--- config.mk ---
export PLATFORM = ihp-sg13g2
export DESIGN_NAME = gigatron_ram_arbiter_flat
export DESIGN_NICKNAME = d
export VERILOG_FILES = /design/src/rtl/gigatron_ram_arbiter_if.sv /design/src/rtl/gigatron_ram_arbiter.sv /design/src/flat_wrapper.sv
export SDC_FILE = /design/constraint.sdc
export NUM_CORES = 1
export LEC_CHECK = 0
export BUFFER_PORTS_ARGS = -buffer_cell sg13g2_buf_2
export CORE_ASPECT_RATIO = 0.9
export CORE_MARGIN = 24
export CORE_UTILIZATION = 42
export DETAILED_ROUTE_END_ITERATION = 8
export GPL_ROUTABILITY_DRIVEN = 1
export GPL_TIMING_DRIVEN = 0
export PLACE_DENSITY = 0.94
export SYNTH_ARGS = -nofsm -noshare
export SYNTH_HDL_FRONTEND = slang
export SYNTH_SLANG_ARGS = --single-unit
--- constraint.sdc ---
create_clock -name i_Clk -period 1.66 [get_ports i_Clk]
set_clock_uncertainty 0.1 [all_clocks]
set_input_delay 0.166 -clock i_Clk [delete_from_list [all_inputs] [get_ports i_Clk]]
set_output_delay 0.166 -clock i_Clk [all_outputs]
set_load 0.05 [all_outputs]
--- src/rtl/gigatron_ram_arbiter_if.sv ---
// Purpose: bundles the CPU, video-fetch and RAM-side signals of the RAM arbiter.
// Latency: none; this only carries signals.
// Backpressure: requesters hold Req/addr/data until they see Gnt; no buffering here.
interface gigatron_ram_arbiter_if #(
  parameter int ADDR_W = 16
);
  // CPU requester
  logic              i_Cpu_Req;
  logic              i_Cpu_We;
  logic [ADDR_W-1:0] i_Cpu_Addr;
  logic [7:0]        i_Cpu_Wdata;
  logic              o_Cpu_Gnt;
  logic              o_Cpu_Rvalid;
  logic [7:0]        o_Cpu_Rdata;
  // Video scan-out fetcher (read-only)
  logic              i_Vid_Req;
  logic [ADDR_W-1:0] i_Vid_Addr;
  logic              o_Vid_Gnt;
  logic              o_Vid_Rvalid;
  logic [7:0]        o_Vid_Rdata;
  // Single-port RAM
  logic              o_Ram_We;
  logic [ADDR_W-1:0] o_Ram_Addr;
  logic [7:0]        o_Ram_Wdata;
  logic [7:0]        i_Ram_Rdata;

  // Arbiter side
  modport slave (
    input  i_Cpu_Req, i_Cpu_We, i_Cpu_Addr, i_Cpu_Wdata,
    input  i_Vid_Req, i_Vid_Addr, i_Ram_Rdata,
    output o_Cpu_Gnt, o_Cpu_Rvalid, o_Cpu_Rdata,
    output o_Vid_Gnt, o_Vid_Rvalid, o_Vid_Rdata,
    output o_Ram_We, o_Ram_Addr, o_Ram_Wdata
  );

  // Requester / RAM side
  modport master (
    output i_Cpu_Req, i_Cpu_We, i_Cpu_Addr, i_Cpu_Wdata,
    output i_Vid_Req, i_Vid_Addr, i_Ram_Rdata,
    input  o_Cpu_Gnt, o_Cpu_Rvalid, o_Cpu_Rdata,
    input  o_Vid_Gnt, o_Vid_Rvalid, o_Vid_Rdata,
    input  o_Ram_We, o_Ram_Addr, o_Ram_Wdata
  );
endinterface

--- src/rtl/gigatron_ram_arbiter.sv ---
// Purpose: shares one single-port RAM between the CPU and the video fetcher, CPU first with a starvation guard.
// Latency: grant is combinational; read data valid exactly 1 cycle after a read grant, fully pipelined.
// Backpressure: a loser simply sees Gnt=0 and must hold its request; video is forced through after MAX_WAIT denials.
module gigatron_ram_arbiter #(
  parameter int ADDR_W   = 16,
  parameter int MAX_WAIT = 4,
  parameter int STALL_W  = 16
) (
  input  logic               i_Clk,
  input  logic               i_Reset_n,
  gigatron_ram_arbiter_if.slave bus,
  output logic [STALL_W-1:0] o_Vid_Stall_Count
);

  localparam logic [7:0] MAX_WAIT_C = 8'(MAX_WAIT);
  localparam logic [STALL_W-1:0] STALL_ONE = {{(STALL_W-1){1'b0}}, 1'b1};

  logic [7:0]         r_Wait_Cnt;
  logic               r_Boost;
  logic               r_Cpu_Rvalid;
  logic               r_Vid_Rvalid;
  logic [STALL_W-1:0] r_Stall_Cnt;

  logic               w_Cpu_Gnt;
  logic               w_Vid_Gnt;
  logic               w_Vid_Denied;
  logic               w_Ram_We;
  logic [ADDR_W-1:0]  w_Ram_Addr;
  logic [7:0]         w_Ram_Wdata;

  // Pick at most one winner; boost flips priority to video. Nothing is granted while in reset.
  always_comb begin
    w_Cpu_Gnt = 1'b0;
    w_Vid_Gnt = 1'b0;
    if (i_Reset_n) begin
      if (r_Boost) begin
        if (bus.i_Vid_Req)      w_Vid_Gnt = 1'b1;
        else if (bus.i_Cpu_Req) w_Cpu_Gnt = 1'b1;
      end else begin
        if (bus.i_Cpu_Req)      w_Cpu_Gnt = 1'b1;
        else if (bus.i_Vid_Req) w_Vid_Gnt = 1'b1;
      end
    end
  end

  assign w_Vid_Denied = bus.i_Vid_Req & ~w_Vid_Gnt;

  // Steer the winner onto the RAM port; an idle cycle drives all zeros.
  always_comb begin
    w_Ram_We    = 1'b0;
    w_Ram_Addr  = '0;
    w_Ram_Wdata = 8'h00;
    if (w_Cpu_Gnt) begin
      w_Ram_We    = bus.i_Cpu_We;
      w_Ram_Addr  = bus.i_Cpu_Addr;
      w_Ram_Wdata = bus.i_Cpu_Wdata;
    end else if (w_Vid_Gnt) begin
      w_Ram_Addr  = bus.i_Vid_Addr;
    end
  end

  // Starvation guard: count consecutive denials, raise boost on the edge that reaches MAX_WAIT.
  always_ff @(posedge i_Clk or negedge i_Reset_n) begin
    if (!i_Reset_n) begin
      r_Wait_Cnt <= 8'd0;
      r_Boost    <= 1'b0;
    end else if (w_Vid_Denied) begin
      if (r_Wait_Cnt >= MAX_WAIT_C - 8'd1) begin
        r_Wait_Cnt <= MAX_WAIT_C;
        r_Boost    <= 1'b1;
      end else begin
        r_Wait_Cnt <= r_Wait_Cnt + 8'd1;
      end
    end else begin
      r_Wait_Cnt <= 8'd0;
      r_Boost    <= 1'b0;
    end
  end

  // Read-return flags track the RAM's one-cycle registered read; writes never return data.
  always_ff @(posedge i_Clk or negedge i_Reset_n) begin
    if (!i_Reset_n) begin
      r_Cpu_Rvalid <= 1'b0;
      r_Vid_Rvalid <= 1'b0;
    end else begin
      r_Cpu_Rvalid <= w_Cpu_Gnt & ~bus.i_Cpu_We;
      r_Vid_Rvalid <= w_Vid_Gnt;
    end
  end

  // Saturating count of denied video-request cycles, cleared only by reset.
  always_ff @(posedge i_Clk or negedge i_Reset_n) begin
    if (!i_Reset_n) begin
      r_Stall_Cnt <= '0;
    end else if (w_Vid_Denied && (r_Stall_Cnt != {STALL_W{1'b1}})) begin
      r_Stall_Cnt <= r_Stall_Cnt + STALL_ONE;
    end
  end

  assign bus.o_Cpu_Gnt    = w_Cpu_Gnt;
  assign bus.o_Vid_Gnt    = w_Vid_Gnt;
  assign bus.o_Cpu_Rvalid = r_Cpu_Rvalid;
  assign bus.o_Vid_Rvalid = r_Vid_Rvalid;
  assign bus.o_Cpu_Rdata  = r_Cpu_Rvalid ? bus.i_Ram_Rdata : 8'h00;
  assign bus.o_Vid_Rdata  = r_Vid_Rvalid ? bus.i_Ram_Rdata : 8'h00;
  assign bus.o_Ram_We     = w_Ram_We;
  assign bus.o_Ram_Addr   = w_Ram_Addr;
  assign bus.o_Ram_Wdata  = w_Ram_Wdata;
  assign o_Vid_Stall_Count = r_Stall_Cnt;

endmodule

--- src/flat_wrapper.sv ---
// flat-port wrapper written by rule: the top's interface ports become plain ports
module gigatron_ram_arbiter_flat 
#(
  parameter int ADDR_W   = 16,
  parameter int MAX_WAIT = 4,
  parameter int STALL_W  = 16
)
  (i_Clk, i_Reset_n, o_Vid_Stall_Count, bus_i_Cpu_Req, bus_i_Cpu_We, bus_i_Cpu_Addr, bus_i_Cpu_Wdata, bus_i_Vid_Req, bus_i_Vid_Addr, bus_i_Ram_Rdata, bus_o_Cpu_Gnt, bus_o_Cpu_Rvalid, bus_o_Cpu_Rdata, bus_o_Vid_Gnt, bus_o_Vid_Rvalid, bus_o_Vid_Rdata, bus_o_Ram_We, bus_o_Ram_Addr, bus_o_Ram_Wdata);
  gigatron_ram_arbiter_if #(.ADDR_W(ADDR_W)) bus_i ();
  input  logic i_Clk;
  input  logic i_Reset_n;
  output logic [STALL_W-1:0] o_Vid_Stall_Count;
  input wire logic [$bits(bus_i.i_Cpu_Req)-1:0] bus_i_Cpu_Req;
  input wire logic [$bits(bus_i.i_Cpu_We)-1:0] bus_i_Cpu_We;
  input wire logic [$bits(bus_i.i_Cpu_Addr)-1:0] bus_i_Cpu_Addr;
  input wire logic [$bits(bus_i.i_Cpu_Wdata)-1:0] bus_i_Cpu_Wdata;
  input wire logic [$bits(bus_i.i_Vid_Req)-1:0] bus_i_Vid_Req;
  input wire logic [$bits(bus_i.i_Vid_Addr)-1:0] bus_i_Vid_Addr;
  input wire logic [$bits(bus_i.i_Ram_Rdata)-1:0] bus_i_Ram_Rdata;
  output wire logic [$bits(bus_i.o_Cpu_Gnt)-1:0] bus_o_Cpu_Gnt;
  output wire logic [$bits(bus_i.o_Cpu_Rvalid)-1:0] bus_o_Cpu_Rvalid;
  output wire logic [$bits(bus_i.o_Cpu_Rdata)-1:0] bus_o_Cpu_Rdata;
  output wire logic [$bits(bus_i.o_Vid_Gnt)-1:0] bus_o_Vid_Gnt;
  output wire logic [$bits(bus_i.o_Vid_Rvalid)-1:0] bus_o_Vid_Rvalid;
  output wire logic [$bits(bus_i.o_Vid_Rdata)-1:0] bus_o_Vid_Rdata;
  output wire logic [$bits(bus_i.o_Ram_We)-1:0] bus_o_Ram_We;
  output wire logic [$bits(bus_i.o_Ram_Addr)-1:0] bus_o_Ram_Addr;
  output wire logic [$bits(bus_i.o_Ram_Wdata)-1:0] bus_o_Ram_Wdata;
  assign bus_i.i_Cpu_Req = bus_i_Cpu_Req;
  assign bus_i.i_Cpu_We = bus_i_Cpu_We;
  assign bus_i.i_Cpu_Addr = bus_i_Cpu_Addr;
  assign bus_i.i_Cpu_Wdata = bus_i_Cpu_Wdata;
  assign bus_i.i_Vid_Req = bus_i_Vid_Req;
  assign bus_i.i_Vid_Addr = bus_i_Vid_Addr;
  assign bus_i.i_Ram_Rdata = bus_i_Ram_Rdata;
  assign bus_o_Cpu_Gnt = bus_i.o_Cpu_Gnt;
  assign bus_o_Cpu_Rvalid = bus_i.o_Cpu_Rvalid;
  assign bus_o_Cpu_Rdata = bus_i.o_Cpu_Rdata;
  assign bus_o_Vid_Gnt = bus_i.o_Vid_Gnt;
  assign bus_o_Vid_Rvalid = bus_i.o_Vid_Rvalid;
  assign bus_o_Vid_Rdata = bus_i.o_Vid_Rdata;
  assign bus_o_Ram_We = bus_i.o_Ram_We;
  assign bus_o_Ram_Addr = bus_i.o_Ram_Addr;
  assign bus_o_Ram_Wdata = bus_i.o_Ram_Wdata;
  gigatron_ram_arbiter #(.ADDR_W(ADDR_W), .MAX_WAIT(MAX_WAIT), .STALL_W(STALL_W)) u_core (.i_Clk(i_Clk), .i_Reset_n(i_Reset_n), .bus(bus_i), .o_Vid_Stall_Count(o_Vid_Stall_Count));
endmodule
# Word level (Yosys, flattened, before mapping)
# Index checks and enable logic that the tools add are counted.
# totals
reg_bits,27
mem_bits_rw,0
mem_bits_ro,0
n_memories,0
wordCells,33
latch_bits,0
out_inout_bits,61
# op_classes
addsub,2
mux,18
bitwise_logic,4
reduce_logical,1
n_lt_le_gt_ge,1
n_mul,0
div_mod_pow,0
eq_ne,2
shifts,0
# ops
op,count
$mux W8,5
$mux W16,2
$add A16 B1 Y16 const B,1
$ne A16 B16 Y1 const B,1
$mux W1,11
$add A8 B1 Y8 const B,1
$ge A8 B2 Y1 const B,1
$and A1 B1 Y1,2
$ne A2 B2 Y1 const B,1
$not A1 Y1,2
$logic_and A1 B1 Y1,1

# Depth between registers and ports, before layout
# Gate-level depths: netlist (run 1).
# depth
ltp_word,7
depth_mapped,6

# Worst setup path before layout (run 1)
# Ideal clock, no wire load.
# synth_timing
path_kind,register -> output
from,register u_core.r_Boost
to,output bus_o_Ram_Addr[10]
required_time_ns,1.394
setup_slack_ns,0.268
arrival_ns,1.126
n_path_buf,2
stages_incl_launch_ff,7
path_cell_list,dfrbpq_1 -> nand2b_1 -> and3_1 -> buf_1 -> buf_1 -> a22oi_1 -> inv_1
# synth_between
elab_chain_len,4
elab_cells_between_ends,6
# synth_rtl
item,line,source
from (decl),gigatron_ram_arbiter.sv:19,logic r_Boost;
from (signal assigned),gigatron_ram_arbiter.sv:66,r_Boost <= 1'b0;
from (signal assigned),gigatron_ram_arbiter.sv:70,r_Boost <= 1'b1;
from (signal assigned),gigatron_ram_arbiter.sv:76,r_Boost <= 1'b0;
$mux W1,gigatron_ram_arbiter.sv:36,if (r_Boost) begin
$mux W1,gigatron_ram_arbiter.sv:35,if (i_Reset_n) begin
net bus_o_Vid_Gnt,flat_wrapper.sv:23,output wire logic [$bits(bus_i.o_Vid_Gnt)-1:0] bus_o_Vid_Gnt;
$mux W16,gigatron_ram_arbiter.sv:57,end else if (w_Vid_Gnt) begin
$mux W16,gigatron_ram_arbiter.sv:53,if (w_Cpu_Gnt) begin
to (decl),flat_wrapper.sv:27,output wire logic [$bits(bus_i.o_Ram_Addr)-1:0] bus_o_Ram_Addr;
# The timed path passes the listed nets, and every way through them passes these cells.

# Worst setup path in the final report (run 1)
# layout_timing
from,input i_Reset_n
to,output bus_o_Ram_We
# layout_between
elab_chain_len,2
# layout_rtl
item,line,source
from (decl),flat_wrapper.sv:11,input logic i_Reset_n;
$mux W1,gigatron_ram_arbiter.sv:35,
$mux W1,gigatron_ram_arbiter.sv:53,
to (decl),flat_wrapper.sv:26,output wire logic [$bits(bus_i.o_Ram_We)-1:0] bus_o_Ram_We;
# No other way between the ends.

==> results.py, run 1 <==
metrics = {
    "power_and_ir_drop": {
        "irDropWorstVdd_uv": 6680,
        "leakage_nw": 133,
        "p_per_area_mw_per_mm2": 442,
    },
    "critical_path": {
        "crit_path_end_kind": "output port",
        "r2r_setup_slack_ns": 0.33,
        "critPathLaunchType": "input port",
        "path_max_fanout": 8,
        "cp_data_required_time_ns": 1.39,
        "r2r_end": "u_core.o_Vid_Stall_Count[14]",
        "ff2ff_path_depth": 4,
        "criticalPathCategory": "input port to output port",
        "arrival_ns": 1.30,
        "reg2reg_from": "u_core.o_Vid_Stall_Count[1]",
    },
    "yosys": {
        "yosys.area.top_type": "dfrbpq_1",
        "synth.area.top_cells": "dfrbpq_1, and2_1, a22oi_1, mux2_1, nand4_1",
        "ys_ff_latch": 22,
        "ys_seq_area_share_pct": 44.4,
        "synthFlopType": "dfrbpq_1",
        "synthDistinctLibCells": 25,
        "yosysWarnings": 1,
        "synth.most_common_cell": "and2_1",
        "synth_cells": 161,
        "syn_area_per_cell_sq_um": 15.1,
        "synthesis.area_sq_mm": 0.00243,
        "synth.net_count": 214,
        "synth.top_cells.by_count": "and2_1, dfrbpq_1, inv_1",
        "yosysTopAreaCellShare_pct": 44.4,
    },
    "global_routing": {
        "grt_pass1_wl_mm": 11.6,
        "antenna_found_initial": 0,
        "grt_max_degree": 9,
        "grt_use_total_pct": 6.92,
        "grt_pass1_vias": 1613,
        "overflow": 0,
    },
    "routing": {
        "post_drt_wl_per_cell_um": 28.8,
        "route.detailed.drc": 0,
        "avgViaCountPerCell": 5.57,
        "vias": 1622,
        "routed_wl_mm": 8.37,
        "ant_nets": 0,
        "first_pass_iters": 4,
        "drtIter0Drc": 152,
    },
    "sta": {
        "worst_pin_slew_ns": 0.331,
        "drv_fanout": 0,
        "max_slew_margin_pct": 86.8,
        "finalHoldViolations": 0,
        "min_period_ns": 1.57,
        "min_period_over_period_pct": 94.4,
        "grt_setup_unrepaired": "no",
        "setup_ws_ns": 0.0938,
        "final_max_slew_viol_count": 0,
        "setup_violations": 0,
        "max_freq_mhz": 638,
    },
    "placement": {
        "place.gp.congestion": 0.588,
        "place_area_sq_mm": 0.00353,
        "dp_hpwl_mm": 7.09,
        "place_ws_ns": -0.400,
        "portBuffers": 113,
    },
    "run_status": {
        "status": "finished clean",
    },
    "clock_tree": {
        "cts.path.max_buffers": 2,
        "insertion_delay_ns": 0.19,
        "clockRootBuffer": "buf_4",
        "cts_tree": "done",
        "cts_buffers": 5,
        "cts_htree_levels": 2,
        "cts_sinks": 22,
        "clkTransAtPathRegs_ns": 0.04,
    },
    "die": {
        "ios": 114,
        "rows": 18,
        "die_w_um": 128,
        "fp.dieH_um": 120,
        "n_tap_cell": 0,
        "die-area_sq_mm": 0.0154,
        "coreArea_sq_mm": 0.00542,
        "initial_core_util_pct": 44.8,
    },
    "finish": {
        "drive_gt1_share_pct": 43.6,
        "fin_area_sq_mm": 0.00369,
        "post-route-util_pct": 68.1,
        "diodes": 0,
        "layout.nets": 344,
        "area_growth_pct": 52.0,
    },
    "worst_hold_path": {
        "min_path_type": "input port to async pin",
    },
    "run": {
        "maxCapViolations": 0,
    },
}
## sequential cells by signal, indices dropped and copies added (netlist names)
name,cells
u_core.bus.o_Cpu_Rvalid,1
u_core.bus.o_Vid_Rvalid,1
u_core.o_Vid_Stall_Count,16
u_core.r_Boost,1
u_core.r_Wait_Cnt,3
## power by group
group / switching (mW) / internal, mW
Clock: 0.112 / 0.114
Combinational: 0.336 / 0.168
Sequential: 0.0684 / 0.833
Total: 0.516 / 1.12
## cells by family after synthesis
group                  synth area share [%]
AND/OR/NAND/NOR                        30.3
AO/OA/AOI/OAI                          11.6
buffers and inverters                  6.13
flip-flops                             44.4
multiplexers                           5.23
XOR/XNOR                               2.39
## critical path, cell delays in order
cell    delay (ns)
buf_2         0.11
buf_8         0.11
buf_4         0.12
and3_1        0.12
buf_1         0.08
buf_2         0.12
buf_1         0.12
buf_2         0.12
and2_1        0.11
buf_4         0.13
## per-layer routing
metal / share of wire (%) / routed length (um) / vias up / GRT usage, %
Metal5: 0 / 0 / - / 0
Metal4: 3.0 / 247 / 0 / 0
Metal3: 40 / 3370 / 44 / 10.5
Metal2: 57 / 4760 / 741 / 18.1
Metal1: - / - / 837 / -
## worst max path at each step
stage	cells after the start	start	slack, ns	end
floorplan	6	u_core.r_Boost	0.27	bus_o_Ram_Addr[10]
global route	10	i_Reset_n	0.0003	bus_o_Ram_We
finish	10	i_Reset_n	0.09	bus_o_Ram_We
detailed placement	11	i_Reset_n	-0.40	bus_o_Ram_Addr[11]
CTS	10	i_Reset_n	0.007	bus_o_Ram_Addr[11]
global placement	7	i_Reset_n	0.07	bus_o_Ram_Addr[9]
## what timing repair did
item                       4_1_cts  5_1_grt
setup buffers                    0        0
hold buffers                     1        0
hold endpoints to repair         1        0
resized for setup                6       11
setup endpoints to repair       27       16
## stage by stage
stage          cells  hold WS, ns  total power, mW  setup TNS (ns)
2_1_floorplan    161        0.119             1.22               0
5_1_grt          291        0.107             1.71               0
3_3_place_gp     274        0.159             1.39               0
6_report         291        0.110             1.63               0
3_5_place_dp     285        0.181             1.41           -8.02
4_1_cts          292        0.108             1.64               0
## layout make-up
type                    instances  area (sq um)
fillers                       277          1730
multi-input cells             114          1200
repair buffers                124          1190
flip-flops and latches         22          1080
inverters                      19           103
clock buffers                   5          72.6
plain buffers                   5          38.1
clock inverters                 2          10.9
## cells in the final DEF, fill, tap and decap left out, drive strengths merged
cell type	count
buf	133
a22oi	16
nor4	3
nand4	10
nor2b	2
and3	4
xor2	1
nand2b	2
and4	3
dfrbpq	22
or2	1
dlygate4sd3	1
inv	21
mux2	7
xnor2	3
nor3	7
a21o	2
nor2	4
nand3	2
and2	27
o21ai	1
a21oi	8
nand2	11
Power figures use the tool's default switching activity.
==> run 2: changes to the inputs <==
Settings changed: SLEW_MARGIN set to 0.
Clock period 1.66 ns to 1.5 ns, I/O delays scaled along.
==> run 2 against run 1 <==
Against the previous run: setup slack better by 0.015 ns; sequential share of layout area decreased by 0.44 points; worst hold slack lost 0.042 ns; via count is 1.1% higher; clock-buffer cell count is the same; cell count rose by 0.69%; utilization up 1.0 points; die area is the same; clock power up 11%; wire length up 0.57%; register-to-register slack got worse by 0.15 ns.
==> results.py, run 2 (same netlist as run 1, synthesis figures left out) <==
metrics = {
    "run_status": {
        "status": "finished clean",
    },
    "sta": {
        "final_max_slew_viol_count": 0,
        "worst_pin_slew_ns": 0.325,
        "min_period_over_period_pct": 92.8,
        "hold_slack_ns": 0.0683,
        "finalHoldViolations": 0,
        "grt_setup_unrepaired": "no",
        "setup_violations": 0,
        "setup_ws_ns": 0.109,
        "max_slew_margin_pct": 87.0,
        "min_period_ns": 1.39,
        "max_freq_mhz": 719,
        "drv_fanout": 0,
    },
    "critical_path": {
        "worstPathCellList": "buf_4 > buf_8 > buf_4 > and3_1 > buf_1 > buf_4 > buf_2 > buf_8 > and2_1 > buf_4",
        "crit_path_frequent_cell": "buf_4",
        "cp_data_required_time_ns": 1.25,
        "crit_path_end_kind": "output port",
        "cp_top_family": "buffers and inverters",
        "reg2reg_from": "u_core.o_Vid_Stall_Count[1]",
        "r2r_end": "u_core.o_Vid_Stall_Count[14]",
        "arrival_ns": 1.14,
        "ff2ff_path_depth": 4,
        "path_max_fanout": 8,
        "r2r_setup_slack_ns": 0.18,
        "cp_slowest_cell": "and3_1",
        "critPathBufInv": 8,
        "criticalPathCategory": "input port to output port",
        "slowest_delay_ns": 0.12,
        "critPathLaunchType": "input port",
    },
    "routing": {
        "drtIter0Drc": 118,
        "wl_metal2_mm": 4.75,
        "post_drt_wl_per_cell_um": 28.7,
        "ant_nets": 0,
        "top_layer": "Metal4",
        "wl_metal3_mm": 3.38,
        "avgViaCountPerCell": 5.60,
        "wl_metal4_um": 293,
        "route.detailed.drc": 0,
        "routed_wl_mm": 8.42,
        "first_pass_iters": 4,
        "vias": 1640,
    },
    "placement": {
        "place.gp.congestion": 0.588,
        "dpl.cell_count": 285,
        "place_ws_ns": -0.528,
        "dp_hpwl_mm": 7.09,
        "portBuffers": 113,
    },
    "finish": {
        "mostFrequentLayoutCells": "buf_2, and2_1, dfrbpq_1, inv_1, buf_4",
        "fillCellCount": 269,
        "drive_gt1_share_pct": 44.4,
        "layout_commonest_cell": "buf_2",
        "largest_register_ffs": 16,
        "area_growth_pct": 54.3,
        "layout.nets": 346,
        "layout.cells.non_filler": 293,
        "diodes": 0,
    },
    "power_and_ir_drop": {
        "pwr-share-seq_pct": 55.0,
        "power_frac_comb_pct": 31.2,
        "irDropWorstVdd_uv": 7400,
        "intPower_mw": 1.24,
        "leakage_nw": 131,
        "p_per_area_mw_per_mm2": 484,
        "netSwitchingFraction_pct": 31.7,
        "p_clk_share_pct": 13.8,
        "power_switching_mw": 0.575,
        "p_total_mw": 1.81,
    },
    "die": {
        "rows": 18,
        "ios": 114,
        "coreArea_sq_mm": 0.00542,
        "initial_core_util_pct": 44.8,
        "fp.dieH_um": 120,
        "die_w_um": 128,
        "n_tap_cell": 0,
        "die-area_sq_mm": 0.0154,
    },
    "clock_tree": {
        "insertion_delay_ns": 0.19,
        "cts_buffers": 5,
        "cts_sinks": 22,
        "cts_htree_levels": 2,
        "clkTransAtPathRegs_ns": 0.04,
        "cts_tree": "done",
        "clockRootBuffer": "buf_4",
        "cts.path.max_buffers": 2,
    },
    "global_routing": {
        "grt_pass1_vias": 1617,
        "grt_use_total_pct": 7.24,
        "grt_max_degree": 9,
        "antenna_found_initial": 0,
        "grt_pass1_wl_mm": 12.0,
        "overflow": 0,
    },
    "run": {
        "maxCapViolations": 0,
    },
    "worst_hold_path": {
        "min_path_type": "input port to async pin",
    },
}
-- run 2: cell count changes in the layout (fill, tap and decap cells not counted), sizes merged --
cell | before | now
buf | 133 | 135
-- run 2: worst max path at each step --
stage                                     start                            to  slack [ns]  depth (start not counted)
CTS                                   i_Reset_n            bus_o_Ram_Wdata[2]      0.0004                         10
global route                     u_core.r_Boost                  bus_o_Ram_We        0.03                          8
finish                                i_Reset_n            bus_o_Ram_Wdata[2]        0.11                         10
floorplan           u_core.o_Vid_Stall_Count[1]  u_core.o_Vid_Stall_Count[14]        0.12                          4
detailed placement                    i_Reset_n            bus_o_Ram_Addr[11]       -0.53                         11
global placement                      i_Reset_n             bus_o_Ram_Addr[9]       -0.06                          7
-- run 2: what timing repair did --
item / 4_1_cts / 5_1_grt
hold buffers: 1 / 0
pin swaps: 0 / 1
endpoints found under the setup margin: 32 / 17
gates resized for setup: 20 / 5
setup buffers: 0 / 2
endpoints found under the hold margin: 1 / 0
-- run 2: final cells by class --
class | instances | area, sq um | area share [%]
sequential | 22 | 1080 | 28.8
clock inverter | 2 | 10.9 | 0.291
multi-input combinational | 114 | 1200 | 32.1
clock buffer | 5 | 72.6 | 1.94
inverter | 19 | 103 | 2.76
buffer | 5 | 41.7 | 1.11
timing repair buffer | 126 | 1240 | 33.1
-- run 2: through the flow --
step	utilization [%]	instance area [sq um]	setup TNS (ns)
2_1_floorplan	-	2430	0
3_3_place_gp	63.7	3450	-0.503
3_5_place_dp	65.2	3530	-13.03
4_1_cts	68.5	3710	0
5_1_grt	69.1	3750	0
6_report	69.1	3750	0
-- run 2: per-layer routing --
metal	GRT usage, %	vias up
Metal4	0	0
Metal1	-	843
Metal2	19.4	756
Metal5	0	-
Metal3	10.6	41
-- run 2: power by group through the flow --
stage               combinational [mW]  sequential [mW]  clock [mW]
finish                           0.565            0.998       0.251
global route                     0.606             1.01       0.282
CTS                              0.568            0.999       0.258
detailed placement               0.554             1.01           0
global placement                 0.534             1.01           0
floorplan                        0.205             1.14           0
